[src/rtl/wx_matvec_pkg.sv]
// wx_matvec_pkg: shared state type and arithmetic helpers for the
// time-multiplexed W*x engine.
package wx_matvec_pkg;

    typedef enum logic [1:0] {
        IDLE = 2'd0,
        MAC  = 2'd1,
        HOLD = 2'd2
    } state_t;

    // Full-precision accumulator width: a 2*DW product summed N times.
    function automatic int acc_w(input int dw, input int n);
        return 2 * dw + $clog2(n);
    endfunction

    // Clamp a sign-extended accumulator into the signed out_w range.
    function automatic logic signed [63:0] saturate(input logic signed [63:0] v,
                                                    input int out_w);
        logic signed [63:0] hi;
        logic signed [63:0] lo;
        hi = (64'sd1 <<< (out_w - 1)) - 64'sd1;
        lo = -(64'sd1 <<< (out_w - 1));
        if (v > hi) begin
            return hi;
        end
        if (v < lo) begin
            return lo;
        end
        return v;
    endfunction

endpackage

[src/rtl/wx_matvec_row.sv]
// wx_matvec_row: one row MAC of the W*x engine. Clears on vector accept,
// accumulates w*x once per column, and converts the accumulator to OUT_W.
// Build option WX_MATVEC_SAT_EN selects clamping (with sat flag) instead
// of two's-complement wrap.
module wx_matvec_row
    import wx_matvec_pkg::*;
#(
    parameter int N     = 3,
    parameter int DW    = 16,
    parameter int OUT_W = 32
) (
    input  logic             clk,
    input  logic             reset,
    input  logic             clear,
    input  logic             en,
    input  logic [DW-1:0]    w,
    input  logic [DW-1:0]    x,
    output logic [OUT_W-1:0] s,
    output logic             sat
);
    localparam int ACC_W = acc_w(DW, N);

    logic [2*DW-1:0]          prod;
    logic signed [ACC_W-1:0]  acc;

    // Full-width signed product of the current weight and x element.
    always_comb begin
        prod = {{DW{w[DW-1]}}, w} * {{DW{x[DW-1]}}, x};
    end

    // Accumulator: zeroed on reset or accept, adds one product per MAC cycle.
    always_ff @(posedge clk) begin
        if (!reset) begin
            acc <= '0;
        end else if (clear) begin
            acc <= '0;
        end else if (en) begin
            acc <= acc + {{(ACC_W-2*DW){prod[2*DW-1]}}, prod};
        end
    end

`ifdef WX_MATVEC_SAT_EN
    logic signed [63:0] acc_ext;
    logic signed [63:0] clamped;

    // Clamp to the OUT_W range and flag rows that needed clamping.
    always_comb begin
        acc_ext = 64'(acc);
        clamped = saturate(acc_ext, OUT_W);
        s       = clamped[OUT_W-1:0];
        sat     = (clamped != acc_ext);
    end
`else
    // Keep the low OUT_W bits; overflow wraps and is never flagged.
    always_comb begin
        s   = OUT_W'(acc);
        sat = 1'b0;
    end
`endif

endmodule

[src/rtl/wx_matvec.sv]
// wx_matvec: N x N signed weight register file and time-multiplexed W*x
// engine, one column per cycle across N row MACs, valid/ready on both sides.
// Build option WX_MATVEC_SAT_EN enables output saturation.
module wx_matvec
    import wx_matvec_pkg::*;
#(
    parameter int N     = 3,
    parameter int DW    = 16,
    parameter int OUT_W = 32
) (
    input  logic                 clk,
    input  logic                 reset,
    input  logic                 w_we,
    input  logic [$clog2(N)-1:0] w_row,
    input  logic [$clog2(N)-1:0] w_col,
    input  logic [DW-1:0]        w_data,
    output logic                 w_err,
    input  logic                 x_valid,
    output logic                 x_ready,
    input  logic [N*DW-1:0]      x_in,
    output logic                 s_valid,
    input  logic                 s_ready,
    output logic [N*OUT_W-1:0]   s_out,
    output logic [N-1:0]         sat
);
    localparam int AW = $clog2(N);
    localparam logic [AW-1:0] K_LAST = AW'(N - 1);

    state_t          state;
    state_t          next_state;
    logic [AW-1:0]   k;
    logic [N*DW-1:0] x_reg;
    logic [DW-1:0]   weights [N][N];
    logic [DW-1:0]   x_k;
    logic            accept;
    logic            mac_en;
    logic            w_ok;

    // State register.
    always_ff @(posedge clk) begin
        if (!reset) begin
            state <= IDLE;
        end else begin
            state <= next_state;
        end
    end

    // Next state: accept in IDLE, N MAC cycles, hold until consumed.
    always_comb begin
        next_state = state;
        case (state)
            IDLE:    if (x_valid) next_state = MAC;
            MAC:     if (k == K_LAST) next_state = HOLD;
            HOLD:    if (s_ready) next_state = IDLE;
            default: next_state = IDLE;
        endcase
    end

    // Handshake outputs depend only on the registered state.
    always_comb begin
        x_ready = (state == IDLE);
        s_valid = (state == HOLD);
    end

    // Datapath controls; weight writes are legal only in IDLE and in range.
    always_comb begin
        accept = (state == IDLE) && x_valid;
        mac_en = (state == MAC);
        w_ok   = (state == IDLE)
                 && ({1'b0, w_row} < (AW+1)'(N))
                 && ({1'b0, w_col} < (AW+1)'(N));
        x_k    = x_reg[k*DW +: DW];
    end

    // Column counter and latched input vector.
    always_ff @(posedge clk) begin
        if (!reset) begin
            k     <= '0;
            x_reg <= '0;
        end else if (accept) begin
            k     <= '0;
            x_reg <= x_in;
        end else if (mac_en) begin
            k     <= k + 1'b1;
        end
    end

    // Weight register file and one-cycle error pulse for dropped writes.
    always_ff @(posedge clk) begin
        if (!reset) begin
            w_err <= 1'b0;
            for (int r = 0; r < N; r++) begin
                for (int c = 0; c < N; c++) begin
                    weights[r][c] <= '0;
                end
            end
        end else begin
            w_err <= w_we && !w_ok;
            if (w_we && w_ok) begin
                weights[w_row][w_col] <= w_data;
            end
        end
    end

    for (genvar r = 0; r < N; r++) begin : g_row
        wx_matvec_row #(
            .N     (N),
            .DW    (DW),
            .OUT_W (OUT_W)
        ) u_row (
            .clk   (clk),
            .reset (reset),
            .clear (accept),
            .en    (mac_en),
            .w     (weights[r][k]),
            .x     (x_k),
            .s     (s_out[r*OUT_W +: OUT_W]),
            .sat   (sat[r])
        );
    end

endmodule

[config.mk]
export PLATFORM = asap7
export DESIGN_NAME = wx_matvec
export DESIGN_NICKNAME = d
export VERILOG_FILES = /design/src/rtl/wx_matvec_pkg.sv /design/src/rtl/wx_matvec_row.sv /design/src/rtl/wx_matvec.sv
export SDC_FILE = /design/constraint.sdc
export NUM_CORES = 2
export LEC_CHECK = 0
export ABC_AREA = 1
export BUFFER_PORTS_ARGS = -buffer_cell BUFx2_ASAP7_75t_R
export CORE_MARGIN = 1
export CORE_UTILIZATION = 35
export CORNER = WC
export DETAILED_ROUTE_END_ITERATION = 12
export GPL_TIMING_DRIVEN = 0
export PLACE_DENSITY = 0.55
export SLEW_MARGIN = 10
export SYNTH_ARGS = -nofsm -noshare
export SYNTH_HDL_FRONTEND = slang
export SYNTH_SLANG_ARGS = --single-unit
[constraint.sdc]
# times in ps, capacitances in fF
create_clock -name clk -period 4900 [get_ports clk]
set_input_delay 0 -clock clk [delete_from_list [all_inputs] [get_ports clk]]
set_output_delay 0 -clock clk [all_outputs]
set_load 5 [all_outputs]
[asap7_excerpts/config.mk]
# From asap7/config.mk (excerpt)
# A value set with ?= is a default, which the design's own settings replace.
export DONT_USE_CELLS          = *x1p*_ASAP7* *xp*_ASAP7*
export DONT_USE_CELLS          += SDF* ICG*
export MIN_ROUTING_LAYER       ?= M2
export MIN_CLK_ROUTING_LAYER   ?= M4
export MAX_ROUTING_LAYER       ?= M7
[asap7_excerpts/tech.lef]
# From asap7/lef/asap7_tech_1x_201209.lef (excerpt)
LAYER M2
  TYPE ROUTING ;
  DIRECTION HORIZONTAL ;
  WIDTH 0.018 ;
  PITCH 0.045 0.036 ;
END M2
LAYER M3
  TYPE ROUTING ;
  DIRECTION VERTICAL ;
  PITCH 0.036 ;
  WIDTH 0.018 ;
END M3
LAYER M4
  TYPE ROUTING ;
  DIRECTION HORIZONTAL ;
  PITCH 0.048 ;
  WIDTH 0.024 ;
END M4
LAYER M5
  TYPE ROUTING ;
  DIRECTION VERTICAL ;
  PITCH 0.048 ;
  WIDTH 0.024 ;
END M5
LAYER M6
  TYPE ROUTING ;
  DIRECTION HORIZONTAL ;
  PITCH 0.064 ;
  WIDTH 0.032 ;
END M6
LAYER M7
  TYPE ROUTING ;
  DIRECTION VERTICAL ;
  PITCH 0.064 ;
  WIDTH 0.032 ;
  TYPE ROUTING ;
  DIRECTION VERTICAL ;
END M7
# From asap7/lef/asap7sc7p5t_28_R_1x_220121a.lef (excerpt)
SITE asap7sc7p5t
  CLASS CORE ;
  SIZE 0.054 BY 0.270 ;
END asap7sc7p5t
[asap7_excerpts/setRC.tcl]
# From asap7/setRC.tcl (excerpt)
# Resistance in kohm and capacitance in fF, per um of wire. Final timing uses extracted values instead.
set_layer_rc -layer M2 -resistance 4.62311E-02 -capacitance 1.84542E-01
set_layer_rc -layer M3 -resistance 3.63251E-02 -capacitance 1.53955E-01
set_layer_rc -layer M4 -resistance 2.03083E-02 -capacitance 1.89434E-01
set_layer_rc -layer M5 -resistance 1.93005E-02 -capacitance 1.71593E-01
set_layer_rc -layer M6 -resistance 1.18619E-02 -capacitance 1.76146E-01
set_layer_rc -layer M7 -resistance 1.25311E-02 -capacitance 1.47030E-01
set_wire_rc -signal -resistance 3.23151E-02 -capacitance 1.73323E-01
set_wire_rc -clock -resistance 5.13971E-02 -capacitance 1.44549E-01
[asap7_excerpts/cells.lib]
/* Excerpt of the cell library that the flow read, with its values unchanged. It holds, for a
   selection of cell families, the type with the most instances after synthesis. Some cells of the
   worst setup path after synthesis are included. Some of that path's arcs have their delay table,
   in full. The other tables are samples, cut to their first index points. All files have the units
   and conditions of the first. Everything else is left out. */
/* asap7/lib/NLDM/asap7sc7p5t_INVBUF_RVT_SS_nldm_220122.lib.gz */
library (asap7sc7p5t_INVBUF_RVT_SS_nldm_211120) {
  delay_model : table_lookup;
  capacitive_load_unit (1,ff);
  leakage_power_unit : "1pW";
  time_unit : "1ps";
  voltage_unit : "1V";
  input_threshold_pct_fall : 50;
  input_threshold_pct_rise : 50;
  nom_temperature : 100;
  nom_voltage : 0.63;
  output_threshold_pct_fall : 50;
  output_threshold_pct_rise : 50;
  slew_lower_threshold_pct_fall : 10;
  slew_lower_threshold_pct_rise : 10;
  slew_upper_threshold_pct_fall : 90;
  slew_upper_threshold_pct_rise : 90;
  operating_conditions (PVT_0P63V_100C) {
    process : 1;
    temperature : 100;
    voltage : 0.63;
  }
  lu_table_template (delay_template_7x7_x1) {
    variable_1 : input_net_transition;
    variable_2 : total_output_net_capacitance;
  }
  power_lut_template (power_template_7x7_x1) {
    variable_1 : input_transition_time;
    variable_2 : total_output_net_capacitance;
  }
  cell (INVx1_ASAP7_75t_R) {
    area : 0.04374;
    leakage_power () {
      value : 707.158;
    }
    pin (Y) {
      direction : output;
      function : "!A";
      timing () {
        related_pin : "A";
        timing_sense : negative_unate;
        timing_type : combinational;
        cell_fall (delay_template_7x7_x1) {
          index_1 ("5, 10, 20, 40, 80, 160, 320");
          index_2 ("0.72, 1.44, 2.88, 5.76, 11.52, 23.04, 46.08");
          values ( \
            "8.10077, 11.6397, 18.61, 32.5206, 60.4052, 116.053, 227.272", \
            "10.0385, 13.475, 20.5114, 34.4091, 62.2385, 117.783, 229.035", \
            "13.3213, 17.2632, 24.2587, 38.2193, 66.037, 121.527, 232.688", \
            "17.9629, 23.5335, 31.9242, 45.8725, 73.6283, 129.002, 240.03", \
            "24.2246, 32.2549, 44.0278, 61.344, 89.3587, 144.255, 254.776", \
            "32.7812, 43.8698, 60.0924, 84.6722, 119.795, 176.055, 286.655", \
            "43.8774, 59.4999, 82.2933, 116.631, 166.354, 236.966, 349.355" \
          );
        }
      }
      internal_power () {
        related_pin : "A";
        rise_power (power_template_7x7_x1) {
          index_1 ("5, 10, 20");
          index_2 ("0.72, 1.44, 2.88");
          values ( \
            "0.0958784, 0.0973585, 0.0984107", \
            "0.0931376, 0.0952473, 0.0964876", \
            "0.0899971, 0.0914557, 0.09301" \
          );
        }
      }
    }
    pin (A) {
      direction : input;
      capacitance : 0.578766;
    }
  }
}
/* asap7/lib/NLDM/asap7sc7p5t_SEQ_RVT_SS_nldm_220123.lib */
library (asap7sc7p5t_SEQ_RVT_SS_nldm_220123) {
  lu_table_template (delay_template_7x7) {
    variable_1 : input_net_transition;
    variable_2 : total_output_net_capacitance;
  }
  cell (DFFHQNx1_ASAP7_75t_R) {
    area : 0.2916;
    pin (QN) {
      direction : output;
      function : "IQN";
      timing () {
        related_pin : "CLK";
        timing_sense : non_unate;
        timing_type : rising_edge;
        cell_rise (delay_template_7x7) {
          index_1 ("5, 10, 20, 40, 80, 160, 320");
          index_2 ("0.72, 1.44, 2.88, 5.76, 11.52, 23.04, 46.08");
          values ( \
            "68.8935, 76.5347, 89.0468, 110.158, 148.157, 222.098, 369.315", \
            "70.7005, 78.3365, 90.8545, 111.962, 149.964, 223.905, 371.122", \
            "74.3807, 82.0118, 94.5251, 115.641, 153.635, 227.579, 374.803", \
            "81.1795, 88.81, 101.323, 122.435, 160.434, 234.392, 381.591", \
            "91.51, 99.1698, 111.686, 132.8, 170.79, 244.732, 391.961", \
            "106.218, 113.873, 126.389, 147.51, 185.513, 259.439, 406.666", \
            "126.752, 134.408, 146.944, 168.06, 206.058, 280.033, 427.459" \
          );
        }
      }
    }
    pin (CLK) {
      direction : input;
      capacitance : 0.446638;
    }
    pin (D) {
      direction : input;
      capacitance : 0.524726;
    }
    ff (IQN,IQNN) {
      clocked_on : "CLK";
      next_state : "!D";
    }
  }
}
/* asap7/lib/NLDM/asap7sc7p5t_SIMPLE_RVT_SS_nldm_211120.lib.gz */
library (asap7sc7p5t_SIMPLE_RVT_SS_nldm_211120) {
  lu_table_template (delay_template_7x7_x1) {
    variable_1 : input_net_transition;
    variable_2 : total_output_net_capacitance;
  }
  power_lut_template (power_template_7x7_x1) {
    variable_1 : input_transition_time;
    variable_2 : total_output_net_capacitance;
  }
  cell (FAx1_ASAP7_75t_R) {
    area : 0.20412;
    leakage_power () {
      value : 2874.07;
    }
    pin (CON) {
      direction : output;
      function : "(!A * !B) + (!A * !CI) + (!B * !CI)";
      internal_power () {
        related_pin : "CI";
        when : "(!A * B)";
        rise_power (power_template_7x7_x1) {
          index_1 ("5, 10, 20");
          index_2 ("0.72, 1.44, 2.88");
          values ( \
            "0.164031, 0.164615, 0.165384", \
            "0.163031, 0.16404, 0.165001", \
            "0.160491, 0.161748, 0.163279" \
          );
        }
      }
    }
    pin (SN) {
      direction : output;
      function : "(A * B * !CI) + (A * !B * CI) + (!A * B * CI) + (!A * !B * !CI)";
    }
    pin (A) {
      direction : input;
      capacitance : 1.68142;
    }
    pin (B) {
      direction : input;
      capacitance : 1.83977;
    }
    pin (CI) {
      direction : input;
      capacitance : 1.3961;
    }
  }
  cell (NAND2x1_ASAP7_75t_R) {
    area : 0.08748;
    pin (Y) {
      direction : output;
      function : "(!A) + (!B)";
      timing () {
        related_pin : "B";
        timing_sense : negative_unate;
        timing_type : combinational;
        cell_fall (delay_template_7x7_x1) {
          index_1 ("5, 10, 20, 40, 80, 160, 320");
          index_2 ("0.72, 1.44, 2.88, 5.76, 11.52, 23.04, 46.08");
          values ( \
            "9.04854, 12.295, 18.7377, 31.3295, 56.5121, 106.926, 207.685", \
            "10.6959, 13.9157, 20.2713, 32.9274, 58.1465, 108.504, 209.284", \
            "13.6523, 17.3212, 23.6727, 36.3268, 61.5266, 111.892, 212.49", \
            "17.6222, 22.6604, 30.5918, 43.5317, 68.4885, 118.522, 219.377", \
            "22.5577, 29.4689, 40.4363, 56.6554, 82.4762, 132.469, 232.882", \
            "28.3729, 38.0318, 53.0942, 75.6394, 108.877, 159.779, 261.03", \
            "34.65, 47.8183, 68.7592, 99.8869, 144.873, 213.552, 318.866" \
          );
        }
      }
    }
    pin (A) {
      direction : input;
      capacitance : 0.924899;
    }
    pin (B) {
      direction : input;
      capacitance : 0.924444;
    }
  }
  cell (NOR2x1_ASAP7_75t_R) {
    area : 0.08748;
    leakage_power () {
      value : 1352.53;
    }
    pin (Y) {
      direction : output;
      function : "(!A * !B)";
    }
    pin (A) {
      direction : input;
      capacitance : 0.940205;
    }
    pin (B) {
      direction : input;
      capacitance : 0.955654;
    }
  }
}
* Use of the excerpt's cells after synthesis
** Cells by type
- INVx1 :: number 1640, area of all instances 71.734 um^2
- FAx1 :: number 706, area of all instances 144.109 um^2
- NOR2x1 :: number 644, area of all instances 56.337 um^2
- NAND2x1 :: number 482, area of all instances 42.165 um^2
- DFFHQNx1 :: number 293, area of all instances 85.439 um^2
- types not in the excerpt (35) :: number 2858, area of all instances 308.688 um^2
- all cells :: number 6623, area of all instances 708.471 um^2

* Slew, load and delay along the worst setup path after synthesis
OpenSTA, ideal clock, no wires.
** Start of the path
- Path kind :: register to register
- Clock arrival at the launching flip-flop :: 0.0 ps
** Arcs
- DFFHQNx1 :: pins CLK -> QN, transitions rise -> rise, input slew 0.0 ps, fanout 3, load 3.69 fF, cell delay 93.2 ps
- BUFx6f :: pins A -> Y, transitions rise -> rise, input slew 69.6 ps, fanout 10, load 7.90 fF, cell delay 46.0 ps
- BUFx6f :: pins A -> Y, transitions rise -> rise, input slew 26.6 ps, fanout 10, load 7.28 fF, cell delay 33.8 ps
- BUFx3 :: pins A -> Y, transitions rise -> rise, input slew 23.6 ps, fanout 10, load 7.80 fF, cell delay 43.3 ps
- BUFx2 :: pins A -> Y, transitions rise -> rise, input slew 42.9 ps, fanout 10, load 6.03 fF, cell delay 53.3 ps
- BUFx2 :: pins A -> Y, transitions rise -> rise, input slew 48.4 ps, fanout 10, load 7.59 fF, cell delay 59.8 ps
- BUFx2 :: pins A -> Y, transitions rise -> rise, input slew 59.5 ps, fanout 10, load 6.39 fF, cell delay 58.8 ps
- BUFx2 :: pins A -> Y, transitions rise -> rise, input slew 51.4 ps, fanout 10, load 8.05 fF, cell delay 62.1 ps
- NAND2x1 :: pins B -> Y, transitions rise -> fall, input slew 62.7 ps, fanout 1, load 0.43 fF, cell delay 17.9 ps
- AO32x1 :: pins A3 -> Y, transitions fall -> fall, input slew 20.4 ps, fanout 1, load 0.51 fF, cell delay 47.0 ps
- BUFx2 :: pins A -> Y, transitions fall -> fall, input slew 16.6 ps, fanout 7, load 3.83 fF, cell delay 39.0 ps
- BUFx2 :: pins A -> Y, transitions fall -> fall, input slew 26.3 ps, fanout 10, load 7.10 fF, cell delay 51.1 ps
- (+17 left out)
- AOI21x1 :: pins A2 -> Y, transitions fall -> rise, input slew 38.0 ps, fanout 4, load 3.30 fF, cell delay 39.9 ps
- INVx1 :: pins A -> Y, transitions rise -> fall, input slew 59.5 ps, fanout 2, load 1.85 fF, cell delay 30.6 ps
- NAND2x1 :: pins B -> Y, transitions fall -> rise, input slew 32.6 ps, fanout 1, load 0.55 fF, cell delay 19.7 ps
- AND3x1 :: pins A -> Y, transitions rise -> rise, input slew 23.0 ps, fanout 3, load 3.01 fF, cell delay 54.2 ps
- NOR2x1 :: pins A -> Y, transitions rise -> fall, input slew 52.5 ps, fanout 5, load 4.38 fF, cell delay 47.7 ps
- NAND2x1 :: pins A -> Y, transitions fall -> rise, input slew 57.1 ps, fanout 2, load 2.11 fF, cell delay 42.5 ps
- NOR3x1 :: pins A -> Y, transitions rise -> fall, input slew 49.8 ps, fanout 1, load 0.89 fF, cell delay 26.0 ps
- NAND2x1 :: pins A -> Y, transitions fall -> rise, input slew 30.7 ps, fanout 2, load 1.81 fF, cell delay 31.5 ps
- AOI21x1 :: pins A2 -> Y, transitions rise -> fall, input slew 39.2 ps, fanout 3, load 2.33 fF, cell delay 26.7 ps
- NOR2x1 :: pins B -> Y, transitions fall -> rise, input slew 35.1 ps, fanout 1, load 0.78 fF, cell delay 20.0 ps
- XOR2x2 :: pins A -> Y, transitions rise -> fall, input slew 25.2 ps, fanout 1, load 0.88 fF, cell delay 43.1 ps
- AOI21x1 :: pins A2 -> Y, transitions fall -> rise, input slew 16.1 ps, fanout 1, load 0.52 fF, cell delay 16.5 ps
** At the end point
- Arrival time :: 1845.8 ps
- Data required time :: 4870.1 ps
- Setup slack :: 3024.2 ps

==> impl_metrics.env <==
export IMPL_p_leak_nw=9830
export IMPL_setup_slack_ps=2601
export IMPL_yosysSeqAreaShare_pct=12.1
export IMPL_p_comb_share_pct=73.6
export IMPL_synth_distinct_cells=40
export IMPL_wl_mm=19.6
export IMPL_io_pins=175
export IMPL_hold_viol_final=0
export IMPL_grt_pass1_wl_mm=29.0
export IMPL_min_delay_path_class="in2reg"
export IMPL_track_usage_pct=10.7
export IMPL_rsz0062_at_grt="false"
export IMPL_htreeDepth=1
export IMPL_largest_reg_flops=144
export IMPL_die_x_um=47.0
export IMPL_r2r_slack_ps=2601
export IMPL_viasPerCell=6.99
export IMPL_tightestPinTransition_ps=276
export IMPL_crit_slowest_cell="FAx1"
export IMPL_clock_sinks=293
export IMPL_syn_mean_instance_area_um2=0.107
export IMPL_coreArea_um2=2010
export IMPL_internal_power_mw=0.237
export IMPL_period_share_pct=46.9
export IMPL_antenna_cells=0
export IMPL_critPathMaxFanout=10
export IMPL_setup_violations=0
export IMPL_antenna_left=0
export IMPL_vdd_drop_max_mv=0.295
export IMPL_reg2reg_depth=39
export IMPL_core_rowCount=166
export IMPL_cts_tree="done"
export IMPL_r2r_end="g_row[0].u_row.acc[27]$_SDFFE_PP0P_"
export IMPL_grt_max_degree=23
export IMPL_worstPathArrival_ps=2392
export IMPL_power_density_nw_per_um2=618
export IMPL_cts_root_buf="BUFx16f"
export IMPL_drive_above_1_share_pct=31.1
export IMPL_cts_buffers=21
export IMPL_grt_pass1_vias=49100
export IMPL_skew_ps=16.2
export IMPL_layout_nets=7781
export IMPL_fin_tns_setup_ps=0
export IMPL_cp_start_kind="register"
export IMPL_postSynth_asyncResetShare_pct=0
export IMPL_wl_per_cell_um=2.64
export IMPL_dr_pass1_iters=4
export IMPL_max_cap_violations=0
export IMPL_netlist_area_um2=708
export IMPL_insertion_delay_ps=125
export IMPL_crit_path_end_kind="register"
export IMPL_route_detailed_drc=0
export IMPL_slew_viol_final=0
export IMPL_drt_initial_drc_count=977
export IMPL_pre_cts_ws_ps=2628
export IMPL_clkPwrFrac_pct=13.1
export IMPL_setup_worst_path_end="g_row[0].u_row.acc[27]$_SDFFE_PP0P_"
export IMPL_slew_headroom_pct=13.7
export IMPL_vias=51900
export IMPL_cp_required_ps=4993
export IMPL_post_cts_resized=0
export IMPL_clock_path_buffers=3
export IMPL_initial_utilization_pct=35.2
export IMPL_dieArea_um2=2210
export IMPL_ys_flop_type="DFFHQNx1"
export IMPL_cpPeakStageDelay_ps=134
export IMPL_yosysWarnings=1
export IMPL_numPortBuffers=170
export IMPL_area_growth_pct=7.17
export IMPL_overflow=0
export IMPL_worstSetupPathType="reg2reg"
export IMPL_swShare_pct=47.5
export IMPL_p_seq_share_pct=13.3
export IMPL_synth_cells=6623
export IMPL_fin_crit_ps=2299
export IMPL_place_congestion=0.640
export IMPL_ys_seq_elements=293
export IMPL_crit_reg2reg_launch="k[0]$_SDFFE_PP0P_"
export IMPL_startpoint="k[0]$_SDFFE_PP0P_"
export IMPL_power_switching_mw=0.223
export IMPL_fmax_mhz=435
export IMPL_status="completed"
export IMPL_hpwlAfterDp_mm=16.4
export IMPL_fp_dieH_um=47.0
export IMPL_clkTransAtPathRegs_ps=23
==> placed cells by master (no fill, tap or decap), drive strengths merged, types with 2 or more instances in the layout <==
master / count
AND2: 585
OAI21: 196
XOR2: 410
DFFHQN: 293
AOI22: 8
NOR2: 650
OR3: 99
OA211: 54
AND3: 72
AO221: 12
AOI21: 202
OAI22: 11
OA22: 21
NAND2: 489
INV: 1649
OA21: 168
CKINVDC: 7
BUF: 822
NAND3: 43
FA: 706
NOR3: 31
TIELO: 3
MAJ: 26
OR2: 16
AO21: 239
AOI221: 2
AO32: 146
XNOR2: 54
==> per-stage QoR <==
step	hold slack, ps	utilization [%]	power [mW]	instance area [µm²]	instances
finish	15.1	37.7	0.469	759	7433
CTS	0.208	37.7	0.472	759	7433
floorplan	4.93	-	0.371	709	6625
detailed placement	36.0	36.4	0.409	734	7215
global route	12.0	37.7	0.491	759	7433
global placement	35.1	36.4	0.407	733	7211
==> power groups by stage <==
stage | Sequential, mW | Combinational (mW) | Clock [mW]
floorplan | 0.0641 | 0.307 | 0
global placement | 0.0644 | 0.343 | 0
detailed placement | 0.0644 | 0.345 | 0
CTS | 0.0626 | 0.347 | 0.0623
global route | 0.0627 | 0.364 | 0.0645
finish | 0.0626 | 0.345 | 0.0616
==> worst min-delay path by stage <==
stage,cells past startpoint,start,slack [ps],end
5_1_grt,6,x_in[42],12,x_reg[42]$_SDFFE_PN0P_
4_1_cts,6,w_data[2],0.2,weights[2][18]$_DFFE_PP_
2_1_floorplan,1,w_we,5,w_err$_SDFF_PN0_
3_5_place_dp,2,w_we,36,w_err$_SDFF_PN0_
6_report,6,w_data[2],15,weights[2][18]$_DFFE_PP_
3_3_place_gp,2,w_we,35,w_err$_SDFF_PN0_
==> synthesized netlist by cell type (53+ instances only) <==
| cell type | count | area (µm²) |
|---|---|---|
| AO21x1 | 239 | 20.9 |
| NOR2x1 | 644 | 56.3 |
| AOI21x1 | 202 | 23.6 |
| NAND2x1 | 482 | 42.2 |
| OA211x2 | 54 | 6.30 |
| INVx1 | 1640 | 71.7 |
| XNOR2x2 | 53 | 8.50 |
| BUFx2 | 428 | 31.2 |
| AO32x1 | 146 | 17.0 |
| OA21x2 | 168 | 17.1 |
| DFFHQNx1 | 293 | 85.4 |
| XOR2x2 | 410 | 65.8 |
| FAx1 | 706 | 144 |
| AND3x1 | 72 | 6.30 |
| OR3x1 | 99 | 8.66 |
| AND2x2 | 585 | 51.2 |
| OAI21x1 | 196 | 22.9 |
==> layout make-up <==
cell class	instances	area (µm²)
fillers	10600	1250
multi-input cells	4243	518
flip-flops and latches	293	85.4
inverters	1646	72.1
plain buffers	440	32.8
repair buffers	354	26.1
well taps	416	12.1
clock buffers	28	9.80
clock inverters	10	2.71
tie cells	3	0.131
==> kinds of logic (layout without fill, tap and decap cells) <==
family,after synthesis,count (layout),synth area share (%)
XOR/XNOR,464,464,10.5
AO/OA/AOI/OAI,1060,1060,16.4
flip-flops,293,293,12.1
other,1,3,0.00617
AND/OR/NAND/NOR,1987,1987,25.4
buffers and inverters,2086,2478,14.8
adder cells (fa/ha/maj),732,732,20.8
==> repair_timing <==
item                      in CTS  in global routing
hold buffers                 180                  0
hold endpoints to repair     195                  0
setup buffers                  0                  0
==> worst max-delay path, delay by kind of cell (launching register included) <==
family                   cells  cell delay (ps)
buffers and inverters       15              875
AO/OA/AOI/OAI                5              192
AND/OR/NAND/NOR             11              402
XOR/XNOR                     2              116
adder cells (fa/ha/maj)      6              557
flip-flops                   1              103
==> metal layers <==
metal | wire length (µm) | GRT usage (%) | vias up | part of all wire, %
M4 | 2070 | 3.04 | 301 | 11
M6 | 121 | 0.522 | 2 | 0.62
M7 | 0 | 0 | - | 0
M3 | 10000 | 23.0 | 2784 | 51
M1 | - | - | 18900 | -
M5 | 454 | 1.53 | 47 | 2.3
M2 | 6950 | 23.8 | 29900 | 35
(Power assumes the default switching activity.)
